--- src/rtl/dot4_host_driver_pkg.sv ---
// Shared types and constants for the dot4 accelerator host driver.
// States, accelerator mode encodings and the calibration vector.
package dot4_host_driver_pkg;

    typedef enum logic [2:0] {
        ST_CAL_START,
        ST_IDLE,
        ST_LOAD_D,
        ST_LOAD_W,
        ST_SETTLE,
        ST_CAP0,
        ST_CAP1,
        ST_RESP
    } state_t;

    typedef logic [7:0] byte_t;

    localparam logic [1:0] MODE_DATA = 2'b00;
    localparam logic [1:0] MODE_WGT  = 2'b11;
    localparam logic [1:0] MODE_HOLD = 2'b10;
    localparam logic [1:0] MODE_IDLE = 2'b01;

    // Element 0 = 1, elements 3..1 = 0, for both data and weights.
    localparam logic [27:0] CAL_DATA   = 28'h000_0001;
    localparam logic [27:0] CAL_WGT    = 28'h000_0001;
    localparam logic [15:0] CAL_EXPECT = 16'h0001;
    localparam byte_t       CAL_B_LO   = CAL_EXPECT[7:0];
    localparam byte_t       CAL_B_HI   = CAL_EXPECT[15:8];

    // Pick 7-bit element k out of a packed 4-element word.
    function automatic logic [6:0] elem(
        input logic [27:0] v,
        input logic [1:0]  k
    );
        logic [6:0] e;
        unique case (k)
            2'd0: e = v[6:0];
            2'd1: e = v[13:7];
            2'd2: e = v[20:14];
            2'd3: e = v[27:21];
        endcase
        return e;
    endfunction

endpackage

--- src/rtl/dot4_byte_merge.sv ---
// Byte reassembly for the accelerator's alternating byte output.
// The toggle phase seen in calibration decides which capture is the low byte.
module dot4_byte_merge
    import dot4_host_driver_pkg::*;
(
    input  logic        ph0_i,
    input  logic        cal_ph_i,
    input  byte_t       b0_i,
    input  byte_t       b1_i,
    output logic [15:0] result_o
);

    assign result_o = (ph0_i == cal_ph_i) ? {b1_i, b0_i}
                                          : {b0_i, b1_i};

endmodule

--- src/rtl/dot4_host_driver.sv ---
// Host-side driver for a 4-element 7-bit dot-product accelerator.
// Shifts operands in, captures two result bytes, reorders them by phase.
module dot4_host_driver #(
    parameter int SETTLE = 2,
    parameter bit CAL_EN = 1'b1
) (
    input  logic        clk,
    input  logic        rst_n,
    input  logic        in_valid,
    output logic        in_ready,
    input  logic [27:0] in_data,
    input  logic [27:0] in_weights,
    output logic        out_valid,
    input  logic        out_ready,
    output logic [15:0] out_result,
    output logic [6:0]  acc_din,
    output logic [1:0]  acc_mode,
    input  logic [7:0]  acc_dout,
    output logic        cal_done,
    output logic        cal_err
);
    import dot4_host_driver_pkg::*;

    localparam int CW = 8;
    localparam logic [CW-1:0] SETTLE_LAST = CW'(SETTLE - 1);

    state_t       state_q, state_d;
    logic [CW-1:0] cnt_q, cnt_d;
    logic [27:0]  data_q, data_d;
    logic [27:0]  wgt_q, wgt_d;
    byte_t        b0_q, b0_d;
    logic         ph_q;
    logic         ph0_q, ph0_d;
    logic         cal_ph_q, cal_ph_d;
    logic         cal_done_q, cal_done_d;
    logic         cal_err_q, cal_err_d;
    logic         cal_q, cal_d;
    logic [15:0]  res_q, res_d;
    logic [15:0]  merged;

    dot4_byte_merge u_merge (
        .ph0_i    (ph0_q),
        .cal_ph_i (cal_ph_q),
        .b0_i     (b0_q),
        .b1_i     (acc_dout),
        .result_o (merged)
    );

    assign out_result = res_q;
    assign cal_done   = cal_done_q;
    assign cal_err    = cal_err_q;

    // State and datapath registers; ph free-runs to track the accel toggle.
    always_ff @(posedge clk) begin
        if (!rst_n) begin
            if (CAL_EN) state_q <= ST_CAL_START;
            else        state_q <= ST_IDLE;
            cnt_q      <= '0;
            data_q     <= '0;
            wgt_q      <= '0;
            b0_q       <= '0;
            ph_q       <= 1'b0;
            ph0_q      <= 1'b0;
            cal_ph_q   <= 1'b0;
            cal_done_q <= 1'b0;
            cal_err_q  <= 1'b0;
            cal_q      <= 1'b0;
            res_q      <= '0;
        end else begin
            state_q    <= state_d;
            cnt_q      <= cnt_d;
            data_q     <= data_d;
            wgt_q      <= wgt_d;
            b0_q       <= b0_d;
            ph_q       <= ~ph_q;
            ph0_q      <= ph0_d;
            cal_ph_q   <= cal_ph_d;
            cal_done_q <= cal_done_d;
            cal_err_q  <= cal_err_d;
            cal_q      <= cal_d;
            res_q      <= res_d;
        end
    end

    // Next-state, sequencing and accelerator drive.
    always_comb begin
        state_d    = state_q;
        cnt_d      = cnt_q;
        data_d     = data_q;
        wgt_d      = wgt_q;
        b0_d       = b0_q;
        ph0_d      = ph0_q;
        cal_ph_d   = cal_ph_q;
        cal_done_d = cal_done_q;
        cal_err_d  = cal_err_q;
        cal_d      = cal_q;
        res_d      = res_q;
        in_ready   = 1'b0;
        out_valid  = 1'b0;
        acc_din    = '0;
        acc_mode   = MODE_IDLE;

        unique case (state_q)
            ST_CAL_START: begin
                data_d  = CAL_DATA;
                wgt_d   = CAL_WGT;
                cal_d   = 1'b1;
                cnt_d   = '0;
                state_d = ST_LOAD_D;
            end
            ST_IDLE: begin
                in_ready = 1'b1;
                if (in_valid) begin
                    data_d  = in_data;
                    wgt_d   = in_weights;
                    cal_d   = 1'b0;
                    cnt_d   = '0;
                    state_d = ST_LOAD_D;
                end
            end
            ST_LOAD_D: begin
                acc_mode = MODE_DATA;
                acc_din  = elem(data_q, 2'd3 - cnt_q[1:0]);
                cnt_d    = cnt_q + 1'b1;
                if (cnt_q == CW'(3)) begin
                    cnt_d   = '0;
                    state_d = ST_LOAD_W;
                end
            end
            ST_LOAD_W: begin
                acc_mode = MODE_WGT;
                acc_din  = elem(wgt_q, 2'd3 - cnt_q[1:0]);
                cnt_d    = cnt_q + 1'b1;
                if (cnt_q == CW'(3)) begin
                    cnt_d   = '0;
                    state_d = (SETTLE == 0) ? ST_CAP0 : ST_SETTLE;
                end
            end
            ST_SETTLE: begin
                acc_mode = MODE_HOLD;
                cnt_d    = cnt_q + 1'b1;
                if (cnt_q == SETTLE_LAST) begin
                    cnt_d   = '0;
                    state_d = ST_CAP0;
                end
            end
            ST_CAP0: begin
                acc_mode = MODE_HOLD;
                b0_d     = acc_dout;
                ph0_d    = ph_q;
                state_d  = ST_CAP1;
            end
            ST_CAP1: begin
                acc_mode = MODE_HOLD;
                if (cal_q) begin
                    cal_d = 1'b0;
                    if (b0_q == CAL_B_LO && acc_dout == CAL_B_HI) begin
                        cal_ph_d   = ph0_q;
                        cal_done_d = 1'b1;
                        cal_err_d  = 1'b0;
                        state_d    = ST_IDLE;
                    end else if (b0_q == CAL_B_HI &&
                                 acc_dout == CAL_B_LO) begin
                        cal_ph_d   = ~ph0_q;
                        cal_done_d = 1'b1;
                        cal_err_d  = 1'b0;
                        state_d    = ST_IDLE;
                    end else begin
                        cal_err_d = 1'b1;
                        state_d   = ST_CAL_START;
                    end
                end else begin
                    res_d   = merged;
                    state_d = ST_RESP;
                end
            end
            ST_RESP: begin
                out_valid = 1'b1;
                if (out_ready) state_d = ST_IDLE;
            end
        endcase
    end

endmodule

--- config.mk ---
export PLATFORM = ihp-sg13g2
export DESIGN_NAME = dot4_host_driver
export DESIGN_NICKNAME = d
export VERILOG_FILES = /design/src/rtl/dot4_host_driver_pkg.sv /design/src/rtl/dot4_byte_merge.sv /design/src/rtl/dot4_host_driver.sv
export SDC_FILE = /design/constraint.sdc
export NUM_CORES = 1
export LEC_CHECK = 0
export ABC_AREA = 1
export BUFFER_PORTS_ARGS = -buffer_cell sg13g2_buf_4
export CAP_MARGIN = 15
export CORE_ASPECT_RATIO = 1.4
export CORE_MARGIN = 20
export CORE_UTILIZATION = 40
export DETAILED_ROUTE_END_ITERATION = 10
export PLACE_DENSITY = 0.7
export REMOVE_ABC_BUFFERS = 1
export SETUP_SLACK_MARGIN = 0.5
export SYNTH_ARGS = -nofsm -noshare
export SYNTH_HDL_FRONTEND = slang
export SYNTH_SLANG_ARGS = --single-unit
--- constraint.sdc ---
create_clock -name clk -period 1.3 [get_ports clk]
set_input_delay 0.065 -clock clk [delete_from_list [all_inputs] [get_ports clk]]
set_output_delay 0.065 -clock clk [all_outputs]
set_load 0.03 [all_outputs]
# Word-level counts from Yosys, hierarchy flattened

Cells that the tools add are included.

Bits in registers: 97
Bits of input ports: 68
Output and inout port bits: 29
Word-level logic and storage cells: 88

$add $sub $neg: 2
Equality and inequality tests: 20
Mux-type cells: 32
Bitwise operators: 3
Reduce and logical (&&, ||, !) cells: 19

Operator list:

| kind                                           | count |
|---|---|
| case mux 28 bit (2 select lines)               | 2 |
| two-way mux 28 bit                             | 2 |
| case mux 7 bit (4 select lines)                | 2 |
| case mux 8 bit (4 select lines)                | 1 |
| == test 8 x 1 -> 1 bit (second input constant) | 3 |
| two-way mux 8 bit                              | 3 |
| case mux 3 bit (8 select lines)                | 1 |
| two-way mux 3 bit                              | 6 |
| zero test 8 bit                                | 2 |
| two-way mux 16 bit                             | 1 |
| case mux 7 bit (2 select lines)                | 1 |
| == test 3 bit (second input constant)          | 4 |
| two-way mux 1 bit                              | 11 |
| inequality test 2 bit (second input constant)  | 5 |
| AND reduction 2 bit                            | 5 |
| adder 8 x 1 -> 8 bit (second input constant)   | 1 |
| == test 8 x 2 -> 1 bit (second input constant) | 1 |
| == test 3 x 2 -> 1 bit (second input constant) | 2 |
| case mux 2 bit (3 select lines)                | 1 |
| AND reduction 5 bit                            | 1 |
| == test 2 bit (second input constant)          | 2 |
| nonzero test 2 bit                             | 2 |
| nonzero test 4 bit                             | 1 |
| == test 3 x 1 -> 1 bit (second input constant) | 1 |
| other kinds (12)                               | 15 |

# Logic depth before layout (Yosys ltp)

Gate-level depths: netlist of run 1.

Depth after elaboration: 6
Gate-level depth with buffers: 10
Depth with buffers taken out: 10

# By module

Synthesis of run 1 repeated with hierarchy kept, for this count alone.

Cell total of the unflattened synthesis: 624
Area, all modules: 9299.5 um^2

By module, submodules not included:

| module           | times used | cells each | area an instance (um^2) | sequential area each (um^2) |
|---|---|---|---|---|
| dot4_host_driver | 1          | 568        | 8836.8                  | 4751.9 |
| dot4_byte_merge  | 1          | 56         | 462.7                   | 0.0 |

# Least setup slack after synthesis of run 1

OpenSTA, ideal clock, no wires.

Kind: register to register
Start point: register state_q[2]
End point: register state_q[2]
Library setup time: 119 ps
Arrival time: 937 ps
Data required time: 1181 ps
Slack: 245 ps
Stages on the path, launching flop included: 10
Path buffers: 2
Period minus slack after synthesis: 1055 ps
Cell sequence: dfrbpq_1 buf_2 inv_1 nand3_1 buf_1 nand2_1 nand2_1 nand2_1 nand2_1 nor2_1

Cells in the longest elaborated chain, start to end: 3

Ends and longest elaborated chain:

| what                                                 | line                    | source |
|---|---|---|
| start: declaration                                   | dot4_host_driver.sv:27  | `state_t state_q, state_d;` |
| start signal: assignment                             | dot4_host_driver.sv:70  | `state_q <= state_d;` |
| == test 3 x 1 -> 1 bit, or another cell as far along | dot4_host_driver.sv:103 | `unique case (state_q)` |
| inequality test 2 bit (no line)                      | n/a                     |  |
| AND reduction 5 bit (no line)                        | n/a                     |  |

Parallel ways exist; a longest one is shown, timed or not.
A chain may end at the register's enable or synchronous reset.

# Worst setup path in the final report of run 1

Start point: register cnt_q[0]
End point: output port acc_din[2]

Cells in the longest elaborated chain, start to end: 4

Ends and longest elaborated chain:

| what                                        | line                                             | source |
|---|---|---|
| start: declaration                          | dot4_host_driver.sv:28                           | `logic [CW-1:0] cnt_q, cnt_d;` |
| start signal: assignment                    | dot4_host_driver.sv:71                           | `cnt_q <= cnt_d;` |
| subtractor 2 bit *                          | dot4_host_driver.sv:123, dot4_host_driver.sv:132 |  |
| == test 2 bit, or another cell as far along | dot4_host_driver_pkg.sv:36                       | `unique case (k)` |
| case mux 7 bit (4 select lines)             | dot4_host_driver_pkg.sv:36                       |  |
| case mux 7 bit (2 select lines) *           | dot4_host_driver.sv:103                          |  |
| end: declaration                            | dot4_host_driver.sv:16                           | `output logic [6:0] acc_din,` |

Every way passes the cells marked *; elsewhere a longest branch is shown, timed or not.

==> flow_metrics.tcl, run 1 <==
set metrics [dict create \
    status "complete, but fails checks" \
    violations "max-fanout violations, negative setup slack" \
    synth_top_flop_cell "dfrbpq_1" \
    multi_input_area_sq_um 3683 \
    start_util_pct 41.32 \
    syn_to_final_growth_pct 80.49 \
    r2r-start "state_q[1]" \
    seqCellArea_sq_um 4761 \
    period_needed_ns 1.346 \
    grt_use_total_pct 9.619 \
    maxCapViolCount 0 \
    finalCritPeriodShare_pct 103.5 \
    worst-path-max-fanout 6 \
    htree_levels 4 \
    clockBufferDepth 2 \
    hold_violations 0 \
    coreArea_sq_um 21230 \
    grt_max_degree 17 \
    fmax_ghz 0.7430 \
    cellPowerDensity_nw_per_um2 722.7 \
    die_w_um 165.2 \
    grt-ovfl-total 0 \
    total_power_uw 11440 \
    clk_latency_ns 0.30 \
    design_area_sq_um 15830 \
    clk_pin_slew_ns 0.03 \
    worst_setup_path_start_kind "flop" \
    vias 5746 \
    wire_per_inst_um 28.43 \
    first_pass_iters 5 \
    syn_area_sq_um 8771 \
    fin_ws_ns -0.04585 \
    crit_arrival_ns 1.28 \
    final_util_pct 74.57 \
    io_pins 97 \
    n_antenna_cell 0 \
    skew_ns 0.007282 \
    yosysMostFrequentCell "nand2_1" \
    crit_required_ns 1.24 \
    synth_top_area_cell "dfrbpq_1" \
    drv_fanout 1 \
    synthCells 583 \
    synthTopCellsByArea "dfrbpq_1 54%, o21ai_1 9.3%, nand2_1 9.1%" \
    wl_metal3_um 10430 \
    critPathKind "reg -> out" \
    grt_pass1_wl_um 37960 \
    syn_area_per_cell_sq_um 15.04 \
    routabilityCongestion 0.5400 \
    hpwl_um 15310 \
    antenna_found_initial 0 \
    num_rows 45 \
    hold_start "in_valid" \
    cts_inserted_buffers 17 \
    vias_per_cell 5.787 \
    cts.sinks 97 \
    cts_root_buf "buf_8" \
    synth.top_cell.area_share_pct 54.19 \
    synth.distinct_cells 27 \
    ys_seq_elements 97 \
    die_height_um 215.2 \
    whs_ns 0.09522 \
    p_leak_uw 0.5383 \
    die_area_sq_um 35540 \
    grt_pass1_vias 5334 \
    setup_violations 6 \
    ys_seq_area_share_pct 54.19 \
    slew_viol_final 0 \
    ant_nets 0 \
    tap_cells 0 \
    metal2_length_um 15420 \
    worst_slew_pin_slew_ns 0.2003 \
    cts_tree "done" \
    slew_headroom_pct 92.01 \
    drtIter0Drc 427 \
    port_buffers 96 \
    wl_metal4_um 2338 \
    crit_path_end_kind "output pin" \
    yosysWarnings 1 \
    fin_nets 1048 \
    synth_commonest_cells "110 x nand2_1, 97 x dfrbpq_1, 90 x o21ai_1" \
    drc_errors 0 \
    rsz0062_at_grt "true" \
    post_dp_cell_area_sq_um 10940 \
    layout-drive-gt1-share_pct 35.15 \
    hold_class "in -> reg" \
    num-fill-cells 763 \
    fin_tns_setup_ns -0.08963 \
    cp-startpoint "cnt_q[0]" \
    drt-total-wl_um 28230 \
    vdd_drop_max_v 0.02387 \
]
power by group:
part,total [uW],switching [uW],internal (uW)
sequential,4660,174,4480
combinational,3900,1800,2100
clock,2880,1000,1880
critical path, cell delays in order (launching register included):
cell	delay, ns
dfrbpq_2	0.22
nor2_2	0.16
buf_2	0.16
a22oi_1	0.10
a21oi_1	0.12
or2_1	0.13
buf_8	0.09
placed cells by master (no fill, tap or decap), drive strengths merged:
cell         count
dfrbpq          97
nand4            2
xnor2            1
nor2b            2
a221oi           1
inv            102
nor2            36
o21ai           90
dlygate4sd3     66
or2              7
nand2          112
nand2b           1
nand3b           2
a21oi           63
nor3             8
buf            265
tiehi           97
a22oi           28
nand3           12
a21o             1
kinds of logic (layout without fill, tap and decap cells):
logic type	Yosys count	after routing	share of synthesized area, %
AOI/OAI and AO/OA	183	183	19.60
and+or+nand+nor	182	182	16.14
buffers and inverters	119	433	9.827
DFF	97	97	54.19
other	1	97	0.08276
xor gates and xnor gates	1	1	0.1655
layout make-up:
class / instances / share of cell area (%)
Sequential cell: 97 / 30.07
Clock buffer: 17 / 4.734
Multi-Input combinational cell: 366 / 23.27
Timing Repair Buffer: 314 / 33.41
Clock inverter: 15 / 0.5158
Inverter: 87 / 3.553
Tie cell: 97 / 4.447
registers in the layout, indices dropped and copies added, names as in the netlist:
name	flops
cal_err	1
cal_q	1
data_q	28
wgt_q	28
cal_done	1
cal_ph_q	1
ph0_q	1
ph_q	1
out_result	16
cnt_q	8
b0_q	8
state_q	3
what timing repair did:
action,in CTS,in global routing
pin swaps,51,48
resized for setup,251,82
setup buffers,72,22
endpoints found under the hold margin,80,0
setup endpoints to repair,107,107
hold buffers,66,0
final timing paths:
check                to  slack, ns  cells past startpoint
max reg2reg   wgt_q[23]      -0.01                     10
max          acc_din[2]      -0.05                      6
min            wgt_q[0]        0.1                      4
min reg2reg        ph_q       0.26                      1
per-layer routing:
metal | up-vias | share of wire, % | track usage (%)
Metal3 | 345 | 37 | 12.64
Metal2 | 2693 | 55 | 27.12
Metal5 | - | 0.13 | 0
Metal1 | 2702 | - | -
Metal4 | 6 | 8.3 | 0.3437
metrics by stage:
step	worst slack, ns	std cells
2_1_floorplan	-1.014	647
3_3_place_gp	0.07735	801
6_report	-0.04585	993
3_5_place_dp	-0.01628	801
4_1_cts	0.04395	971
5_1_grt	-0.1318	993
Note: power is estimated with default switching activity, not from simulation.
==> run 2: changes to the inputs <==
- CORE_UTILIZATION: 40 -> 35
- PLACE_DENSITY: 0.7 -> 0.64
==> run 2 against run 1 <==
Effect of this change: the flow finishes with violations (max-fanout violations); die area grew 11%; total power shrank 4.8%; via count shrank 11%; flip-flop and latch count is the same; combinational power shrank 13%; critical path depth grew 3; register-to-register slack gained 0.03 ns; first-iteration DRC count shrank 41%; maximum frequency grew 5.2%; sequential power is essentially flat; critical path type is now reg -> reg; largest cell class unchanged; largest power group unchanged.
==> flow_metrics.tcl, run 2 (synthesized netlist as in run 1, its figures left out) <==
set metrics [dict create \
    antenna_found_initial 0 \
    setup_violations 0 \
    drc_errors 0 \
    slew_viol_final 0 \
    crit_path_end_kind "flop" \
    pwr-share-clk_pct 26.1 \
    period_needed_ns 1.280 \
    htree_levels 4 \
    p_comb_share_pct 31.2 \
    worst-path-max-fanout 8 \
    whs_ns 0.08258 \
    worst_setup_path_start_kind "flop" \
    wl_metal4_um 951 \
    grt_max_degree 17 \
    maxCapViolCount 0 \
    hold_class "in -> reg" \
    critPathKind "reg -> reg" \
    clk_latency_ns 0.30 \
    die_w_um 173.8 \
    top_layer_used "Metal5" \
    cellPowerDensity_nw_per_um2 723.0 \
    wl_metal3_um 8969 \
    num_rows 48 \
    finalCritPeriodShare_pct 98.43 \
    final_util_pct 62.20 \
    p_seq_share_pct 42.7 \
    grt_pass1_vias 5051 \
    drt-total-wl_um 22730 \
    drtIter0Drc 253 \
    fmax_ghz 0.7815 \
    cts_inserted_buffers 17 \
    hold_violations 0 \
    grt_use_total_pct 7.683 \
    critPathSlowestCell "dfrbpq_2" \
    path_delay_family "buffers and inverters" \
    drv_fanout 1 \
    status "complete, but fails checks" \
    tap_cells 0 \
    switching_share_pct 24.49 \
    start_util_pct 36.23 \
    worst-path-buf-inv 4 \
    final_common_cell "tiehi" \
    io_pins 97 \
    slew_headroom_pct 92.63 \
    layout-drive-gt1-share_pct 28.99 \
    worst_slew_pin_slew_ns 0.1848 \
    routabilityCongestion 0.5831 \
    ant_nets 0 \
    coreArea_sq_um 24210 \
    cts.sinks 97 \
    num-fill-cells 1118 \
    crit_chain "buf_2, nor2_2, nand3_1, buf_1, nand2_2, nand2_2, buf_8, buf_8, o21ai_1" \
    vias 5142 \
    vdd_drop_max_v 0.01002 \
    p_int_uw 8221 \
    n_antenna_cell 0 \
    metal2_length_um 12780 \
    rsz0062_at_grt "true" \
    clk_pin_slew_ns 0.03 \
    post_dp_cell_area_sq_um 10960 \
    first_pass_iters 5 \
    crit_required_ns 1.46 \
    clockBufferDepth 2 \
    p_sw_uw 2666 \
    grt-ovfl-total 0 \
    p_leak_uw 0.7383 \
    vias_per_cell 5.231 \
    crit_arrival_ns 1.44 \
    total_power_uw 10890 \
    fin_nets 1038 \
    violations "max-fanout violations" \
    slowest_delay_ns 0.21 \
    syn_to_final_growth_pct 71.70 \
    die_area_sq_um 39500 \
    grt_pass1_wl_um 34240 \
    skew_ns 0.008029 \
    port_buffers 96 \
    hpwl_um 15040 \
    design_area_sq_um 15060 \
    die_height_um 227.3 \
    cts_tree "done" \
    wire_per_inst_um 23.12 \
    final_cell_mix "97 x tiehi, 92 x dfrbpq_1, 90 x o21ai_1" \
    cts_root_buf "buf_8" \
]
run 2: routing by layer:
| metal | vias to the layer above | track usage [%] |
|---|---|---|
| Metal1 | 2676 | - |
| Metal2 | 2307 | 21.06 |
| Metal3 | 157 | 10.75 |
| Metal4 | 2 | 0.2431 |
| Metal5 | - | 0 |
run 2: final timing paths:
| kind | startpoint | end | slack, ns | depth (start not counted) |
|---|---|---|---|---|
| setup reg to reg | state_q[1] | wgt_q[4] | 0.02 | 9 |
| hold / removal | in_valid | wgt_q[0] | 0.08 | 4 |
| setup / recovery | state_q[1] | wgt_q[4] | 0.02 | 9 |
| hold reg to reg | ph_q | ph_q | 0.27 | 1 |
run 2: final cells by class:
| type | count | area [sq um] | share of cell area [%] |
|---|---|---|---|
| multi-input combinational | 366 | 3422 | 22.72 |
| sequential | 97 | 4761 | 31.61 |
| timing repair buffer | 304 | 4808 | 31.93 |
| tie | 97 | 704.0 | 4.675 |
| clock inverter | 15 | 81.65 | 0.5422 |
| inverter | 87 | 533.4 | 3.542 |
| clock buffer | 17 | 749.3 | 4.976 |
run 2: through the flow:
step           std cells  worst slack (ns)  setup TNS [ns]
4_1_cts              967           0.05767               0
2_1_floorplan        647            -1.014          -57.03
6_report             983           0.02045               0
3_5_place_dp         800          0.001755               0
3_3_place_gp         800           0.06197               0
5_1_grt              983          -0.05070         -0.5114
run 2: repair_timing:
action | 4_1_cts | 5_1_grt
hold endpoints to repair | 80 | 0
setup buffers | 69 | 16
gates resized for setup | 191 | 61
hold buffers | 66 | 0
setup endpoints to repair | 107 | 107
pin swaps | 32 | 32
run 2: power groups by stage:
stage               clock [uW]  sequential [uW]  combinational (uW)
floorplan                    0             4700                 817
global placement             0             4660                1690
detailed placement           0             4670                1710
CTS                       2890             4640                2780
global route              3010             4670                3610
finish                    2840             4650                3400
run 2: worst min-delay path: stages:
cell and delay [ns]:
buf_4 0.06, inv_1 0.08, nor3_2 0.06, nor2_1 0.05
==> run 3: changes to the inputs <==
==> constraint.sdc (replaced) <==
create_clock -name clk -period 1.3 [get_ports clk]
set_input_delay 0.325 -clock clk [delete_from_list [all_inputs] [get_ports clk]]
set_output_delay 0.325 -clock clk [all_outputs]
set_load 0.03 [all_outputs]
==> run 3 against run 2 <==
Effect of this change: the flow finishes with violations (max-fanout violations, negative setup slack); register-to-register slack lost 0.06 ns; first-iteration DRC count grew 9.1%; non-clock buffer count shrank 74; combinational power shrank 2%; critical path depth shrank 3; clock power is essentially flat; sequential power is essentially flat.
==> flow_metrics.tcl, run 3 (synthesized netlist as in run 1, its figures left out) <==
set metrics [dict create \
    setup_violations 20 \
    clk_pin_slew_ns 0.03 \
    whs_ns 0.1892 \
    critPathKind "reg -> out" \
    crit_required_ns 0.98 \
    slowest_delay_ns 0.21 \
    fmax_ghz 0.6751 \
    crit_path_end_kind "output pin" \
    num_rows 48 \
    slew_headroom_pct 92.18 \
    grt_use_total_pct 7.201 \
    syn_to_final_growth_pct 62.29 \
    n_antenna_cell 0 \
    clockBufferDepth 2 \
    total_power_uw 10860 \
    drt-total-wl_um 22310 \
    cts_root_buf "buf_8" \
    drv_fanout 1 \
    ant_nets 0 \
    grt_use_metal4_pct 0.2662 \
    clk_latency_ns 0.30 \
    die_area_sq_um 39500 \
    wl_metal4_um 1161 \
    worst_setup_path_start_kind "flop" \
    drtIter0Drc 276 \
    period_needed_ns 1.481 \
    maxCapViolCount 0 \
    cpMostUsedCell "buf_8" \
    pwr-share-clk_pct 26.2 \
    cts.sinks 97 \
    p_seq_share_pct 43.1 \
    layout-drive-gt1-share_pct 32.78 \
    fin_ws_ns -0.1812 \
    grt_max_degree 17 \
    antenna_found_initial 0 \
    vias 4821 \
    p_comb_share_pct 30.7 \
    first_pass_iters 4 \
    routabilityCongestion 0.5846 \
    final_cell_mix "97 x tiehi, 91 x inv_1, 90 x o21ai_1" \
    skew_ns 0.007794 \
    grt-ovfl-total 0 \
    worst-path-max-fanout 7 \
    wl_metal3_um 8872 \
    hpwl_um 15470 \
    violations "max-fanout violations, negative setup slack" \
    cellPowerDensity_nw_per_um2 763.1 \
    grt_use_metal3_pct 10.52 \
    p_leak_uw 0.7700 \
    tap_cells 0 \
    io_pins 97 \
    grt.busiest_layer "Metal2" \
    die_w_um 173.8 \
    start_util_pct 36.23 \
    hold_class "in -> reg" \
    wire_per_inst_um 24.55 \
    switching_share_pct 24.45 \
    p_sw_uw 2656 \
    htree_levels 4 \
    vias_per_cell 5.304 \
    rsz0062_at_grt "true" \
    die_height_um 227.3 \
    final_common_cell "tiehi" \
    slew_viol_final 0 \
    fin_nets 964 \
    p_int_uw 8205 \
    crit_arrival_ns 1.16 \
    coreArea_sq_um 24210 \
    crit_chain "nor2_2, buf_8, a22oi_1, a21oi_1, or2_1, buf_8" \
    port_buffers 96 \
    worst-path-buf-inv 2 \
    cts_tree "done" \
    finalCritPeriodShare_pct 113.9 \
    path_delay_family "simple AND/OR/NAND/NOR gates" \
    grt_use_metal2_pct 19.11 \
    worst_slew_pin_slew_ns 0.1960 \
    metal2_length_um 12230 \
    grt_pass1_vias 4700 \
    hold_violations 0 \
    critPathSlowestCell "dfrbpq_2" \
    cts_inserted_buffers 17 \
    hold_buffers 0 \
    grt_pass1_wl_um 32390 \
    vdd_drop_max_v 0.01873 \
    drc_errors 0 \
    status "complete, but fails checks" \
]
-- run 3: cell count changes in the layout (fill, tap and decap cells not counted), moves of 4 or more --
cell           before  now
a21oi_2             8   22
buf_2              25   15
dfrbpq_1           92   74
buf_8              51   66
dfrbpq_2            5   23
buf_4              89   71
buf_16             29   33
nand2_1            64   70
a21oi_1            55   41
nand2_2            48   42
dlygate4sd3_1      66    0
-- run 3: final timing paths --
path | from | endpoint | slack (ns) | depth (start not counted)
setup / recovery | cnt_q[0] | acc_din[2] | -0.18 | 6
hold / removal | in_weights[11] | wgt_q[11] | 0.19 | 3
setup reg to reg | state_q[1] | cnt_q[5] | -0.04 | 11
hold reg to reg | ph_q | ph_q | 0.27 | 1
-- run 3: layout make-up --
cell class	count	area, sq um
clock inverter	15	81.65
sequential	97	4794
timing repair buffer	230	3921
inverter	87	515.3
fill	1217	9977
multi-input combinational	366	3469
tie	97	704.0
clock buffer	17	749.3
-- run 3: worst register-to-register path: stages (launching register included) --
cell and delay (ns):
dfrbpq_2 0.20, buf_8 0.09, buf_8 0.07, nor2_2 0.10
nand3_1 0.18, buf_2 0.13, buf_1 0.07, nand2_2 0.06
nor2b_2 0.05, buf_2 0.08, o21ai_1 0.12, a21oi_1 0.06
-- run 3: power groups by stage --
stage / sequential (uW) / combinational, uW / clock, uW
6_report: 4680 / 3330 / 2850
5_1_grt: 4700 / 3540 / 2990
4_1_cts: 4670 / 2710 / 2890
3_5_place_dp: 4650 / 1740 / 0
3_3_place_gp: 4640 / 1710 / 0
2_1_floorplan: 4700 / 817 / 0
-- run 3: routing by layer --
layer	vias to the layer above	part of all wire (%)
Metal1	2524	-
Metal2	2149	55
Metal3	146	40
Metal4	2	5.2
Metal5	-	0.20
-- run 3: what timing repair did --
action,CTS,global route
pin swaps,62,66
cloned,0,0
resized for setup,181,88
endpoints found under the setup margin,125,125
setup buffers,44,31
-- run 3: through the flow --
stage | setup TNS [ns] | cell area [sq um] | util (%) | setup slack, ns | std cells
final | -1.253 | 14230 | 58.79 | -0.1812 | 909
after global routing | -5.119 | 14230 | 58.79 | -0.2710 | 909
after CTS | -1.198 | 13280 | 54.86 | -0.1829 | 878
after detailed placement | 0 | 11030 | 45.55 | 0.003793 | 802
after global placement | 0 | 11030 | 45.55 | 0.05092 | 802
after floorplan | -57.03 | 9087 | - | -1.014 | 647
